## src/rtl/alu_seq.sv

```systemverilog
// Execute-stage ALU: single-cycle logic/arith/compare ops plus iterative
// multiply/divide into internal HI/LO registers behind a valid/ready handshake.
module alu_seq #(
    parameter int n = 32
) (
    input  logic         clk,
    input  logic         rst,
    input  logic         in_valid,
    output logic         in_ready,
    input  logic [3:0]   op,
    input  logic [n-1:0] a,
    input  logic [n-1:0] b,
    output logic         out_valid,
    output logic [n-1:0] result,
    output logic         zero,
    output logic         div_by_zero
);
    localparam int CW = $clog2(n);

    localparam logic [3:0] OP_AND  = 4'b0000, OP_OR   = 4'b0001, OP_NOR  = 4'b0010;
    localparam logic [3:0] OP_ADD  = 4'b0011, OP_SUB  = 4'b0100, OP_MFHI = 4'b0101;
    localparam logic [3:0] OP_MFLO = 4'b0110, OP_SLT  = 4'b0111, OP_SLTU = 4'b1000;
    localparam logic [3:0] OP_MULT = 4'b1001, OP_MULTU = 4'b1010, OP_DIV = 4'b1011;
    localparam logic [3:0] OP_DIVU = 4'b1100, OP_XOR  = 4'b1101, OP_MTHI = 4'b1110;
    localparam logic [3:0] OP_MTLO = 4'b1111;

    typedef enum logic [1:0] {IDLE, RUN, FIX, DONE} state_t;

    state_t        state_q, state_d;
    logic [CW-1:0] cnt_q, cnt_d;
    logic [n-1:0]  acc_hi_q, acc_hi_d, acc_lo_q, acc_lo_d, opnd_q, opnd_d;
    logic          is_div_q, is_div_d, neg_lo_q, neg_lo_d, neg_hi_q, neg_hi_d, dz_q, dz_d;
    logic [n-1:0]  hi_q, hi_d, lo_q, lo_d, result_q, result_d;
    logic          out_valid_q, out_valid_d, zero_q, zero_d, dbz_q, dbz_d;

    logic          accept, is_long, is_div_op, signed_op, sa, sb;
    logic [n-1:0]  mag_a, mag_b, alu_res;
    logic [n:0]    mul_sum, div_rs;
    logic [n-1:0]  div_diff;
    logic          div_borrow;
    logic [2*n-1:0] prod_raw, prod_fix;

    assign in_ready    = (state_q == IDLE);
    assign accept      = in_valid && in_ready;
    assign is_long     = (op == OP_MULT) || (op == OP_MULTU) || (op == OP_DIV) || (op == OP_DIVU);
    assign is_div_op   = (op == OP_DIV) || (op == OP_DIVU);
    assign signed_op   = (op == OP_MULT) || (op == OP_DIV);
    assign sa          = signed_op && a[n-1];
    assign sb          = signed_op && b[n-1];
    assign mag_a       = sa ? -a : a;
    assign mag_b       = sb ? -b : b;

    // Multiply: {acc_hi, acc_lo} holds partial product over remaining multiplier bits.
    assign mul_sum     = {1'b0, acc_hi_q} + (acc_lo_q[0] ? {1'b0, opnd_q} : '0);
    // Divide: acc_hi is the partial remainder, acc_lo shifts dividend out / quotient in.
    assign div_rs      = {acc_hi_q, acc_lo_q[n-1]};
    assign div_borrow  = div_rs < {1'b0, opnd_q};
    assign div_diff    = div_rs[n-1:0] - opnd_q;
    assign prod_raw    = {acc_hi_q, acc_lo_q};
    assign prod_fix    = neg_lo_q ? -prod_raw : prod_raw;

    always_comb begin
        alu_res = '0;
        case (op)
            OP_AND:  alu_res = a & b;
            OP_OR:   alu_res = a | b;
            OP_NOR:  alu_res = ~(a | b);
            OP_XOR:  alu_res = a ^ b;
            OP_ADD:  alu_res = a + b;
            OP_SUB:  alu_res = a - b;
            OP_SLT:  alu_res = {{(n-1){1'b0}}, $signed(a) < $signed(b)};
            OP_SLTU: alu_res = {{(n-1){1'b0}}, a < b};
            OP_MFHI: alu_res = hi_q;
            OP_MFLO: alu_res = lo_q;
            OP_MTHI, OP_MTLO: alu_res = a;
            default: alu_res = '0;
        endcase
    end

    always_comb begin
        state_d     = state_q;
        cnt_d       = cnt_q;
        acc_hi_d    = acc_hi_q;
        acc_lo_d    = acc_lo_q;
        opnd_d      = opnd_q;
        is_div_d    = is_div_q;
        neg_lo_d    = neg_lo_q;
        neg_hi_d    = neg_hi_q;
        dz_d        = dz_q;
        hi_d        = hi_q;
        lo_d        = lo_q;
        out_valid_d = 1'b0;
        result_d    = result_q;
        zero_d      = zero_q;
        dbz_d       = dbz_q;
        case (state_q)
            IDLE: if (accept) begin
                if (is_long) begin
                    cnt_d    = '0;
                    is_div_d = is_div_op;
                    neg_lo_d = sa ^ sb;
                    neg_hi_d = sa;
                    acc_hi_d = '0;
                    if (is_div_op && b == '0) begin
                        dz_d     = 1'b1;
                        acc_hi_d = a;
                        acc_lo_d = '1;
                        state_d  = FIX;
                    end else begin
                        dz_d     = 1'b0;
                        opnd_d   = is_div_op ? mag_b : mag_a;
                        acc_lo_d = is_div_op ? mag_a : mag_b;
                        state_d  = RUN;
                    end
                end else begin
                    out_valid_d = 1'b1;
                    result_d    = alu_res;
                    zero_d      = (alu_res == '0);
                    dbz_d       = 1'b0;
                    if (op == OP_MTHI) hi_d = a;
                    if (op == OP_MTLO) lo_d = a;
                end
            end
            RUN: begin
                if (is_div_q) begin
                    acc_hi_d = div_borrow ? div_rs[n-1:0] : div_diff;
                    acc_lo_d = {acc_lo_q[n-2:0], ~div_borrow};
                end else begin
                    acc_hi_d = mul_sum[n:1];
                    acc_lo_d = {mul_sum[0], acc_lo_q[n-1:1]};
                end
                cnt_d = cnt_q + 1'b1;
                if (cnt_q == CW'(n-1)) state_d = FIX;
            end
            FIX: begin
                if (dz_q) begin
                    hi_d = acc_hi_q;
                    lo_d = acc_lo_q;
                end else if (is_div_q) begin
                    lo_d = neg_lo_q ? -acc_lo_q : acc_lo_q;
                    hi_d = neg_hi_q ? -acc_hi_q : acc_hi_q;
                end else begin
                    hi_d = prod_fix[2*n-1:n];
                    lo_d = prod_fix[n-1:0];
                end
                state_d = DONE;
            end
            DONE: begin
                out_valid_d = 1'b1;
                result_d    = lo_q;
                zero_d      = (lo_q == '0);
                dbz_d       = dz_q;
                state_d     = IDLE;
            end
            default: state_d = IDLE;
        endcase
    end

    always_ff @(posedge clk) begin
        if (rst) begin
            state_q     <= IDLE;
            cnt_q       <= '0;
            acc_hi_q    <= '0;
            acc_lo_q    <= '0;
            opnd_q      <= '0;
            is_div_q    <= 1'b0;
            neg_lo_q    <= 1'b0;
            neg_hi_q    <= 1'b0;
            dz_q        <= 1'b0;
            hi_q        <= '0;
            lo_q        <= '0;
            out_valid_q <= 1'b0;
            result_q    <= '0;
            zero_q      <= 1'b1;
            dbz_q       <= 1'b0;
        end else begin
            state_q     <= state_d;
            cnt_q       <= cnt_d;
            acc_hi_q    <= acc_hi_d;
            acc_lo_q    <= acc_lo_d;
            opnd_q      <= opnd_d;
            is_div_q    <= is_div_d;
            neg_lo_q    <= neg_lo_d;
            neg_hi_q    <= neg_hi_d;
            dz_q        <= dz_d;
            hi_q        <= hi_d;
            lo_q        <= lo_d;
            out_valid_q <= out_valid_d;
            result_q    <= result_d;
            zero_q      <= zero_d;
            dbz_q       <= dbz_d;
        end
    end

    assign out_valid   = out_valid_q;
    assign result      = result_q;
    assign zero        = zero_q;
    assign div_by_zero = dbz_q;
endmodule
```

## config.mk

```make
export PLATFORM = ihp-sg13g2
export DESIGN_NAME = alu_seq
export DESIGN_NICKNAME = d
export VERILOG_FILES = /design/src/rtl/alu_seq.sv
export SDC_FILE = /design/constraint.sdc
export NUM_CORES = 1
export LEC_CHECK = 0
export ABC_AREA = 1
export BUFFER_PORTS_ARGS = -buffer_cell sg13g2_buf_4
export CAP_MARGIN = 10
export CORE_MARGIN = 25
export CORE_UTILIZATION = 25
export CTS_BUF_LIST = sg13g2_buf_4 sg13g2_buf_8 sg13g2_buf_16
export DETAILED_ROUTE_END_ITERATION = 8
export PLACE_DENSITY = 0.4
export SETUP_SLACK_MARGIN = 0.1
export SYNTH_ARGS = -nofsm -noshare
export SYNTH_HDL_FRONTEND = slang
export SYNTH_SLANG_ARGS = --single-unit
```

## constraint.sdc

```tcl
create_clock -name clk -period 6 [get_ports clk]
set_input_delay 0.3 -clock clk [delete_from_list [all_inputs] [get_ports clk]]
set_output_delay 0.3 -clock clk [all_outputs]
set_load 0.02 [all_outputs]
```

==> results of run 1 <==
-- final cells by class --
| type | instances | share of cell area (%) |
|---|---|---|
| Timing Repair Buffer | 373 | 8.078 |
| Sequential cell | 206 | 23.45 |
| Clock inverter | 1 | 0.01686 |
| Tie cell | 206 | 3.474 |
| Clock buffer | 33 | 3.478 |
| Multi-Input combinational cell | 2694 | 56.56 |
| Inverter | 385 | 4.945 |
-- worst max-delay path: cells and delay by family --
kind,cells,cell delay (ns)
buffers and inverters,13,1.10
and+or+nand+nor,26,3.49
AOI/OAI and AO/OA,3,0.18
-- cells in the final DEF (no fill, tap or decap), types with 54 or more instances in the layout --
cell	netlist	routed
nand2_1	604	604
a21oi_1	485	485
nor2_1	391	391
inv_1	375	375
o21ai_1	320	320
buf_1	308	267
nand3_1	225	225
dfrbpq_1	206	206
tiehi	1	206
a22oi_1	140	140
buf_4	9	106
xnor2_1	98	98
nor3_1	69	69
nand2b_1	62	62
a221oi_1	54	54
-- power by group --
part           internal [W]  switching [W]
logic              0.000337       0.000732
registers           0.00197      0.0000704
clock network      0.000801       0.000481
-- metal layers --
metal	GRT usage, %	vias to the layer above	wire [um]
Metal1	-	12570	-
Metal2	21.00	11610	71860
Metal3	14.43	448	61670
Metal4	0.2343	9	3777
Metal5	0	-	75
-- sequential cells by signal, summed over array words and instances, names as in the netlist --
name / count
lo_q: 32
result: 32
acc_hi_q: 32
zero: 1
cnt_q: 5
out_valid: 1
neg_hi_q: 1
acc_lo_q: 32
neg_lo_q: 1
state_q: 2
opnd_q: 32
dz_q: 1
div_by_zero: 1
is_div_q: 1
hi_q: 32
-- kinds of logic (layout without fill, tap and decap cells) --
kind of cell,after synthesis,count (layout),synth area share (%)
flip-flops,206,206,25.81
AND/OR/NAND/NOR,1546,1546,32.26
multiplexers,1,1,0.04640
other,1,206,0.01856
buffers and inverters,717,792,11.93
XOR/XNOR,114,114,4.232
AO/OA/AOI/OAI,1033,1033,25.70
-- worst paths after layout --
check,slack (ns),to,startpoint
worst max-delay path,1.06,opnd_q[7],b[1]
worst min-delay path,0.22,acc_hi_q[14],rst
worst max register to register,1.36,hi_q[27],acc_lo_q[0]
worst min register to register,0.31,result[6],result[6]
-- metrics by stage --
step	cell area [um2]	instances	total power, W
CTS	43040	3898	0.004414
finish	43040	3898	0.004399
detailed placement	41530	3864	0.003119
global route	43040	3898	0.004607
global placement	41530	3864	0.003125
floorplan	40590	3823	0.002759
==> results.sh, run 1 <==
export IMPL_post_route_drc_count=0
export IMPL_final_setup_tns_ns=0
export IMPL_drv_fanout=0
export IMPL_die_x_um=445.5
export IMPL_numPortBuffers=106
export IMPL_holdBufCountCts=0
export IMPL_grtUsageTotal_pct=8.759
export IMPL_synth_warnings=1
export IMPL_cts_made_buffers=31
export IMPL_post_drt_wl_per_cell_um=35.24
export IMPL_outcome="finished, final reports clean"
export IMPL_avgSynthCellArea_um2=10.81
export IMPL_area_growth_pct=10.05
export IMPL_syn_inst=3618
export IMPL_design_core_area_um2=155300
export IMPL_cp_common_cell="nor2_1"
export IMPL_grt_setup_unrepaired="no"
export IMPL_start_util_pct=25.18
export IMPL_rows=104
export IMPL_dp_hpwl_mm=116.8
export IMPL_multi_input_area_um2=24340
export IMPL_fin_util_pct=27.71
export IMPL_drive_gt1_share_pct=4.746
export IMPL_setup_viol=0
export IMPL_ctsLongestPathBuffers=3
export IMPL_yosys_area_top_type="dfrbpq_1"
export IMPL_cp_max_fo=8
export IMPL_p_leak_nw=7054
export IMPL_ir_drop_uv=7139
export IMPL_yosysSeqAreaShare_pct=25.81
export IMPL_grt_max_degree=9
export IMPL_first_iter_violations=1311
export IMPL_wl_mm=137.4
export IMPL_drv_slew=0
export IMPL_start_kind="input port"
export IMPL_dieArea_um2=198500
export IMPL_ys_types=34
export IMPL_worstMarginPinSlew_ns=0.9926
export IMPL_vias_per_cell=6.322
export IMPL_synth_most_common_cell="nand2_1"
export IMPL_timing_final_ws_setup_ns=1.060
export IMPL_nets=3968
export IMPL_grt_pass1_vias=24510
export IMPL_holdCritPathClass="in2reg"
export IMPL_hold_viol_final=0
export IMPL_synth_common_cells="604 x nand2_1, 485 x a21oi_1, 391 x nor2_1, 375 x inv_1, 320 x o21ai_1"
export IMPL_grt_antenna_before_repair=0
export IMPL_htreeDepth=2
export IMPL_worstSkewPairLatency_ns=0.27
export IMPL_grt_overflow=0
export IMPL_dieHeight_um=445.5
export IMPL_slowest_delay_ns=0.43
export IMPL_final_antenna_net_count=0
export IMPL_cts_tree="done"
export IMPL_critPathRequiredTime_ns=6.14
export IMPL_clock_skew_ns=0.009847
export IMPL_clkTransAtPathRegs_ns=0.03
export IMPL_crit_path_end_kind="flip-flop"
export IMPL_taps=0
export IMPL_syn_area_um2=39110
export IMPL_synth_area_leaders="dfrbpq_1 26%, a21oi_1 11%, nand2_1 11%"
export IMPL_holdWs_ns=0.2218
export IMPL_hold_depth=2
export IMPL_final_period_utilization_pct=82.34
export IMPL_vias=24640
export IMPL_cts_resized_gates=0
export IMPL_cp_slowest_cell="nor2_1"
export IMPL_p_per_area_nw_per_um2=102.2
export IMPL_grt_pass1_wl_mm=195.1
export IMPL_register_area_um2=10090
export IMPL_synth_ff_type="dfrbpq_1"
export IMPL_root_buffer="buf_16"
export IMPL_cts_sinks=206
export IMPL_cts_setup_buffers=0
export IMPL_min_period_ns=4.940
export IMPL_io_pins=107
export IMPL_fillers=11250
export IMPL_fmax_mhz=202.4
export IMPL_reg2reg_depth=40
export IMPL_cap_violations=0
export IMPL_diodes=0
export IMPL_synth_top_area_share_pct=25.81
export IMPL_cp_arrival_ns=5.08
export IMPL_slew_headroom_pct=60.41
export IMPL_dr_pass1_iters=4
export IMPL_finalWeightedCongestion=0.4922
export IMPL_worst_setup_path_type="in2reg"
export IMPL_dp_worst_setup_slack_ns=0.8199
export IMPL_synth_seq_cells=206
(Power assumes the default switching activity.)
==> run 2, diff against run 1 <==
Clock period 6 ns to 4.79 ns, I/O delays scaled along.
==> results.sh, run 2 (synthesis results as in run 1) <==
export IMPL_outcome="finished, final reports clean"
export IMPL_vias_per_cell=6.239
export IMPL_p_total_w=0.005571
export IMPL_final_common_cell="nand2_1"
export IMPL_grt_overflow=0
export IMPL_final_setup_tns_ns=0
export IMPL_dr_pass1_iters=5
export IMPL_root_buffer="buf_16"
export IMPL_worstMarginPinSlew_ns=0.6476
export IMPL_final_antenna_net_count=0
export IMPL_rows=104
export IMPL_ctsLongestPathBuffers=3
export IMPL_clkTransAtPathRegs_ns=0.03
export IMPL_start_kind="flip-flop"
export IMPL_start_util_pct=25.18
export IMPL_cap_violations=0
export IMPL_final_period_utilization_pct=91.23
export IMPL_finalWeightedCongestion=0.4806
export IMPL_endpoint="hi_q[30]"
export IMPL_fmax_mhz=228.8
export IMPL_first_iter_violations=1390
export IMPL_reg2reg_depth=38
export IMPL_regToRegSetupSlack_ns=0.42
export IMPL_crit_path_end_kind="flip-flop"
export IMPL_diodes=0
export IMPL_route_metal4_wl_mm=3.209
export IMPL_cp_slowest_cell="dfrbpq_2"
export IMPL_taps=0
export IMPL_reg2reg_to="hi_q[30]"
export IMPL_p_leak_nw=7032
export IMPL_area_growth_pct=12.09
export IMPL_drv_slew=0
export IMPL_clock_skew_ns=0.01298
export IMPL_grt_pass1_vias=24420
export IMPL_dieArea_um2=198500
export IMPL_drive_gt1_share_pct=5.280
export IMPL_cts_tree="done"
export IMPL_cp_max_fo=4
export IMPL_drv_fanout=0
export IMPL_grt_setup_unrepaired="yes"
export IMPL_critPathLaunch="acc_lo_q[1]"
export IMPL_min_period_ns=4.370
export IMPL_hold_viol_final=0
export IMPL_post_drt_wl_per_cell_um=34.93
export IMPL_dp_hpwl_mm=118.1
export IMPL_cts_made_buffers=31
export IMPL_grt_pass1_wl_mm=196.9
export IMPL_grt_antenna_before_repair=0
export IMPL_vias=24930
export IMPL_layout_common_cells="602 x nand2_1, 485 x a21oi_1, 389 x nor2_1"
export IMPL_timing_final_ws_setup_ns=0.4203
export IMPL_worst_setup_path_type="reg2reg"
export IMPL_wl_mm=139.6
export IMPL_setup_viol=0
export IMPL_cts_sinks=206
export IMPL_nets=4066
export IMPL_dieHeight_um=445.5
export IMPL_holdBufCountCts=0
export IMPL_numPortBuffers=106
export IMPL_grt_max_degree=9
export IMPL_r2r_start="acc_lo_q[1]"
export IMPL_io_pins=107
export IMPL_worstSkewPairLatency_ns=0.27
export IMPL_critPathRequiredTime_ns=4.93
export IMPL_design_core_area_um2=155300
export IMPL_post_route_drc_count=0
export IMPL_grtUsageTotal_pct=8.861
export IMPL_ir_drop_uv=2472
export IMPL_cp_arrival_ns=4.51
export IMPL_htreeDepth=2
export IMPL_p_per_area_nw_per_um2=127.1
export IMPL_die_x_um=445.5
export IMPL_dp_worst_setup_slack_ns=0.2315
export IMPL_dr_wl_metal3_mm=62.85
export IMPL_slew_headroom_pct=74.17
export IMPL_holdCritPathClass="in2reg"
export IMPL_wl_metal2_mm=73.52
export IMPL_slowest_delay_ns=0.20
## run 2: changes by cell type in the layout (fill, tap and decap cells not counted), moves of 2 or more
| cell | previous run | this run |
|---|---|---|
| nor2_2 | 12 | 14 |
| nand2_1 | 604 | 602 |
| inv_1 | 375 | 371 |
| buf_1 | 267 | 351 |
| inv_2 | 7 | 11 |
| buf_2 | 0 | 10 |
| nand2_2 | 12 | 14 |
| a21o_2 | 0 | 2 |
| buf_4 | 106 | 109 |
| nor2_1 | 391 | 389 |
| a21o_1 | 28 | 26 |
## run 2: repair_timing
| item | 4_1_cts | 5_1_grt |
|---|---|---|
| gates resized for setup | 0 | 18 |
| setup buffers | 0 | 85 |
| setup endpoints to repair | 0 | 83 |
| hold endpoints to repair | 0 | 0 |
## run 2: final cells by class
cell class | count | area [um2]
fillers | 11150 | 111500
multi-input cells | 2694 | 24360
flip-flops and latches | 206 | 10090
repair buffers | 471 | 4244
inverters | 385 | 2136
clock buffers | 33 | 1497
tie cells | 206 | 1495
clock inverters | 1 | 7.258
## run 2: critical path: cells and delay by family (launching register included)
family / cells / cell delay (ns)
AOI/OAI and AO/OA: 5 / 0.60
buffers and inverters: 3 / 0.19
DFF: 1 / 0.20
and+or+nand+nor: 30 / 3.21
## run 2: stage by stage
| stage | hold WS (ns) | cell area [um2] | utilization (%) | std cells |
|---|---|---|---|---|
| after floorplan | 0.2794 | 40590 | - | 3823 |
| after global placement | 0.3021 | 41650 | 26.82 | 3877 |
| after detailed placement | 0.2985 | 41650 | 26.82 | 3877 |
| after global routing | 0.1127 | 43830 | 28.22 | 3996 |
| after CTS | 0.1043 | 43160 | 27.79 | 3911 |
| final | 0.1626 | 43830 | 28.22 | 3996 |
## run 2: routing by layer
layer   global-route usage (%)  up-vias  share of wire [%]
Metal5                       0        -              0.011
Metal4                 0.06332        4                2.3
Metal3                   14.68      437                 45
Metal2                   21.31    11730                 53
Metal1                       -    12760                  -
## run 2: report_power, final
group | total (W) | switching [W] | internal [W]
Sequential | 0.00256 | 0.0000887 | 0.00247
Clock | 0.00163 | 0.000622 | 0.00100
Combinational | 0.00138 | 0.000934 | 0.000449
Total | 0.00557 | 0.00164 | 0.00392
## run 2: how the worst min path moves through the flow
stage,startpoint,to,depth (start not counted)
after CTS,rst,acc_hi_q[14],2
after global placement,result[0],result[0],2
after floorplan,neg_hi_q,neg_hi_q,2
after detailed placement,result[8],result[8],2
final,rst,acc_hi_q[15],2
after global routing,rst,acc_hi_q[15],2
==> run 3, diff against run 2 <==
Settings changed: CORE_MARGIN 25 to 24.
==> results.sh, run 3 (synthesis results as in run 1) <==
export IMPL_outcome="finished, final reports clean"
export IMPL_first_iter_violations=1413
export IMPL_start_kind="flip-flop"
export IMPL_p_leak_nw=6948
export IMPL_worstMarginPinSlew_ns=0.6729
export IMPL_vias_per_cell=6.306
export IMPL_p_per_area_nw_per_um2=127.0
export IMPL_drv_fanout=0
export IMPL_grt_max_degree=9
export IMPL_final_antenna_net_count=0
export IMPL_cts_tree="done"
export IMPL_wl_mm=137.0
export IMPL_grt_setup_unrepaired="yes"
export IMPL_drive_gt1_share_pct=5.083
export IMPL_regToRegSetupSlack_ns=0.43
export IMPL_critPathRequiredTime_ns=4.93
export IMPL_io_pins=107
export IMPL_hold_depth=2
export IMPL_dp_hpwl_mm=116.1
export IMPL_finalWeightedCongestion=0.4923
export IMPL_cts_made_buffers=31
export IMPL_grt_antenna_before_repair=0
export IMPL_numPortBuffers=106
export IMPL_cp_max_fo=4
export IMPL_reg2reg_depth=38
export IMPL_switching_share_pct=29.09
export IMPL_diodes=0
export IMPL_p_switching_w=0.001607
export IMPL_fin_util_pct=28.28
export IMPL_rows=103
export IMPL_clkTransAtPathRegs_ns=0.03
export IMPL_cts_sinks=206
export IMPL_post_route_drc_count=0
export IMPL_crit_path_end_kind="flip-flop"
export IMPL_final_common_cell="nand2_1"
export IMPL_start_util_pct=25.43
export IMPL_grt_overflow=0
export IMPL_area_growth_pct=11.21
export IMPL_clock_skew_ns=0.007167
export IMPL_ir_drop_uv=3998
export IMPL_layout_common_cells="603 x nand2_1, 484 x a21oi_1, 390 x nor2_1"
export IMPL_hold_viol_final=0
export IMPL_taps=0
export IMPL_final_period_utilization_pct=90.97
export IMPL_ctsLongestPathBuffers=3
export IMPL_nets=4024
export IMPL_fmax_mhz=229.5
export IMPL_pwr_share_clk_pct=29.1
export IMPL_htreeDepth=2
export IMPL_dieHeight_um=443.5
export IMPL_final_setup_tns_ns=0
export IMPL_worst_setup_path_type="reg2reg"
export IMPL_holdCritPathClass="in2reg"
export IMPL_slowest_delay_ns=0.21
export IMPL_die_x_um=443.5
export IMPL_vias=24930
export IMPL_grt_pass1_wl_mm=195.7
export IMPL_dr_pass1_iters=5
export IMPL_drv_slew=0
export IMPL_post_drt_wl_per_cell_um=34.64
export IMPL_combPwrFrac_pct=24.7
export IMPL_min_period_ns=4.357
export IMPL_dieArea_um2=196700
export IMPL_grt_pass1_vias=24790
export IMPL_root_buffer="buf_16"
export IMPL_design_core_area_um2=153800
export IMPL_setup_viol=0
export IMPL_worstSkewPairLatency_ns=0.27
export IMPL_slew_headroom_pct=73.16
export IMPL_cp_arrival_ns=4.50
export IMPL_cp_slowest_cell="dfrbpq_1"
export IMPL_pwr_share_seq_pct=46.2
export IMPL_cap_violations=0
export IMPL_grtUsageTotal_pct=8.821
export IMPL_p_int_w=0.003910
export IMPL_p_total_w=0.005523
## run 3: metal layers
| metal | share of wire [%] | routed length, um | global-route usage [%] | vias to the layer above |
|---|---|---|---|---|
| Metal3 | 47 | 64090 | 15.17 | 464 |
| Metal4 | 2.7 | 3678 | 0.07001 | 0 |
| Metal5 | 0 | 0 | 0 | - |
| Metal1 | - | - | - | 12690 |
| Metal2 | 51 | 69190 | 20.51 | 11770 |
## run 3: area by class of cell
cell class,count,area (um2)
timing repair buffer,429,3915
fill,11090,110300
tie,206,1495
inverter,385,2128
multi-input combinational,2694,24350
clock buffer,33,1497
clock inverter,1,7.258
sequential,206,10090
## run 3: metrics by stage
stage,hold WS (ns),setup WS (ns),std cells,cell area (um2)
4_1_cts,0.1109,0.4368,3914,43170
6_report,0.1884,0.4328,3954,43490
2_1_floorplan,0.2794,1.256,3823,40590
5_1_grt,0.1171,0.05299,3954,43490
3_5_place_dp,0.2987,0.3417,3880,41670
3_3_place_gp,0.3014,0.2606,3880,41670
## run 3: power groups by stage
stage	combinational [W]	clock (W)	sequential, W
final	0.00136	0.00161	0.00255
after global routing	0.00153	0.00170	0.00256
after CTS	0.00135	0.00163	0.00255
after detailed placement	0.00134	0	0.00257
after global placement	0.00135	0	0.00258
after floorplan	0.000935	0	0.00252
## run 3: what timing repair did
action | 4_1_cts | 5_1_grt
setup buffers | 0 | 40
endpoints found under the setup margin | 0 | 36
resized for setup | 0 | 11
hold buffers | 0 | 0
## run 3: path summary, 6_finish.rpt
kind	end	startpoint
worst max-delay path	hi_q[29]	acc_lo_q[1]
worst min-delay path	acc_hi_q[17]	rst
worst max register to register	hi_q[29]	acc_lo_q[1]
worst min register to register	neg_hi_q	neg_hi_q
## run 3: worst max-delay path: cells and delay by family (launching register included)
family          cells  cell delay [ns]
flops               1             0.21
compound gates      4             0.53
buf+inv             4             0.27
simple gates       30             3.20
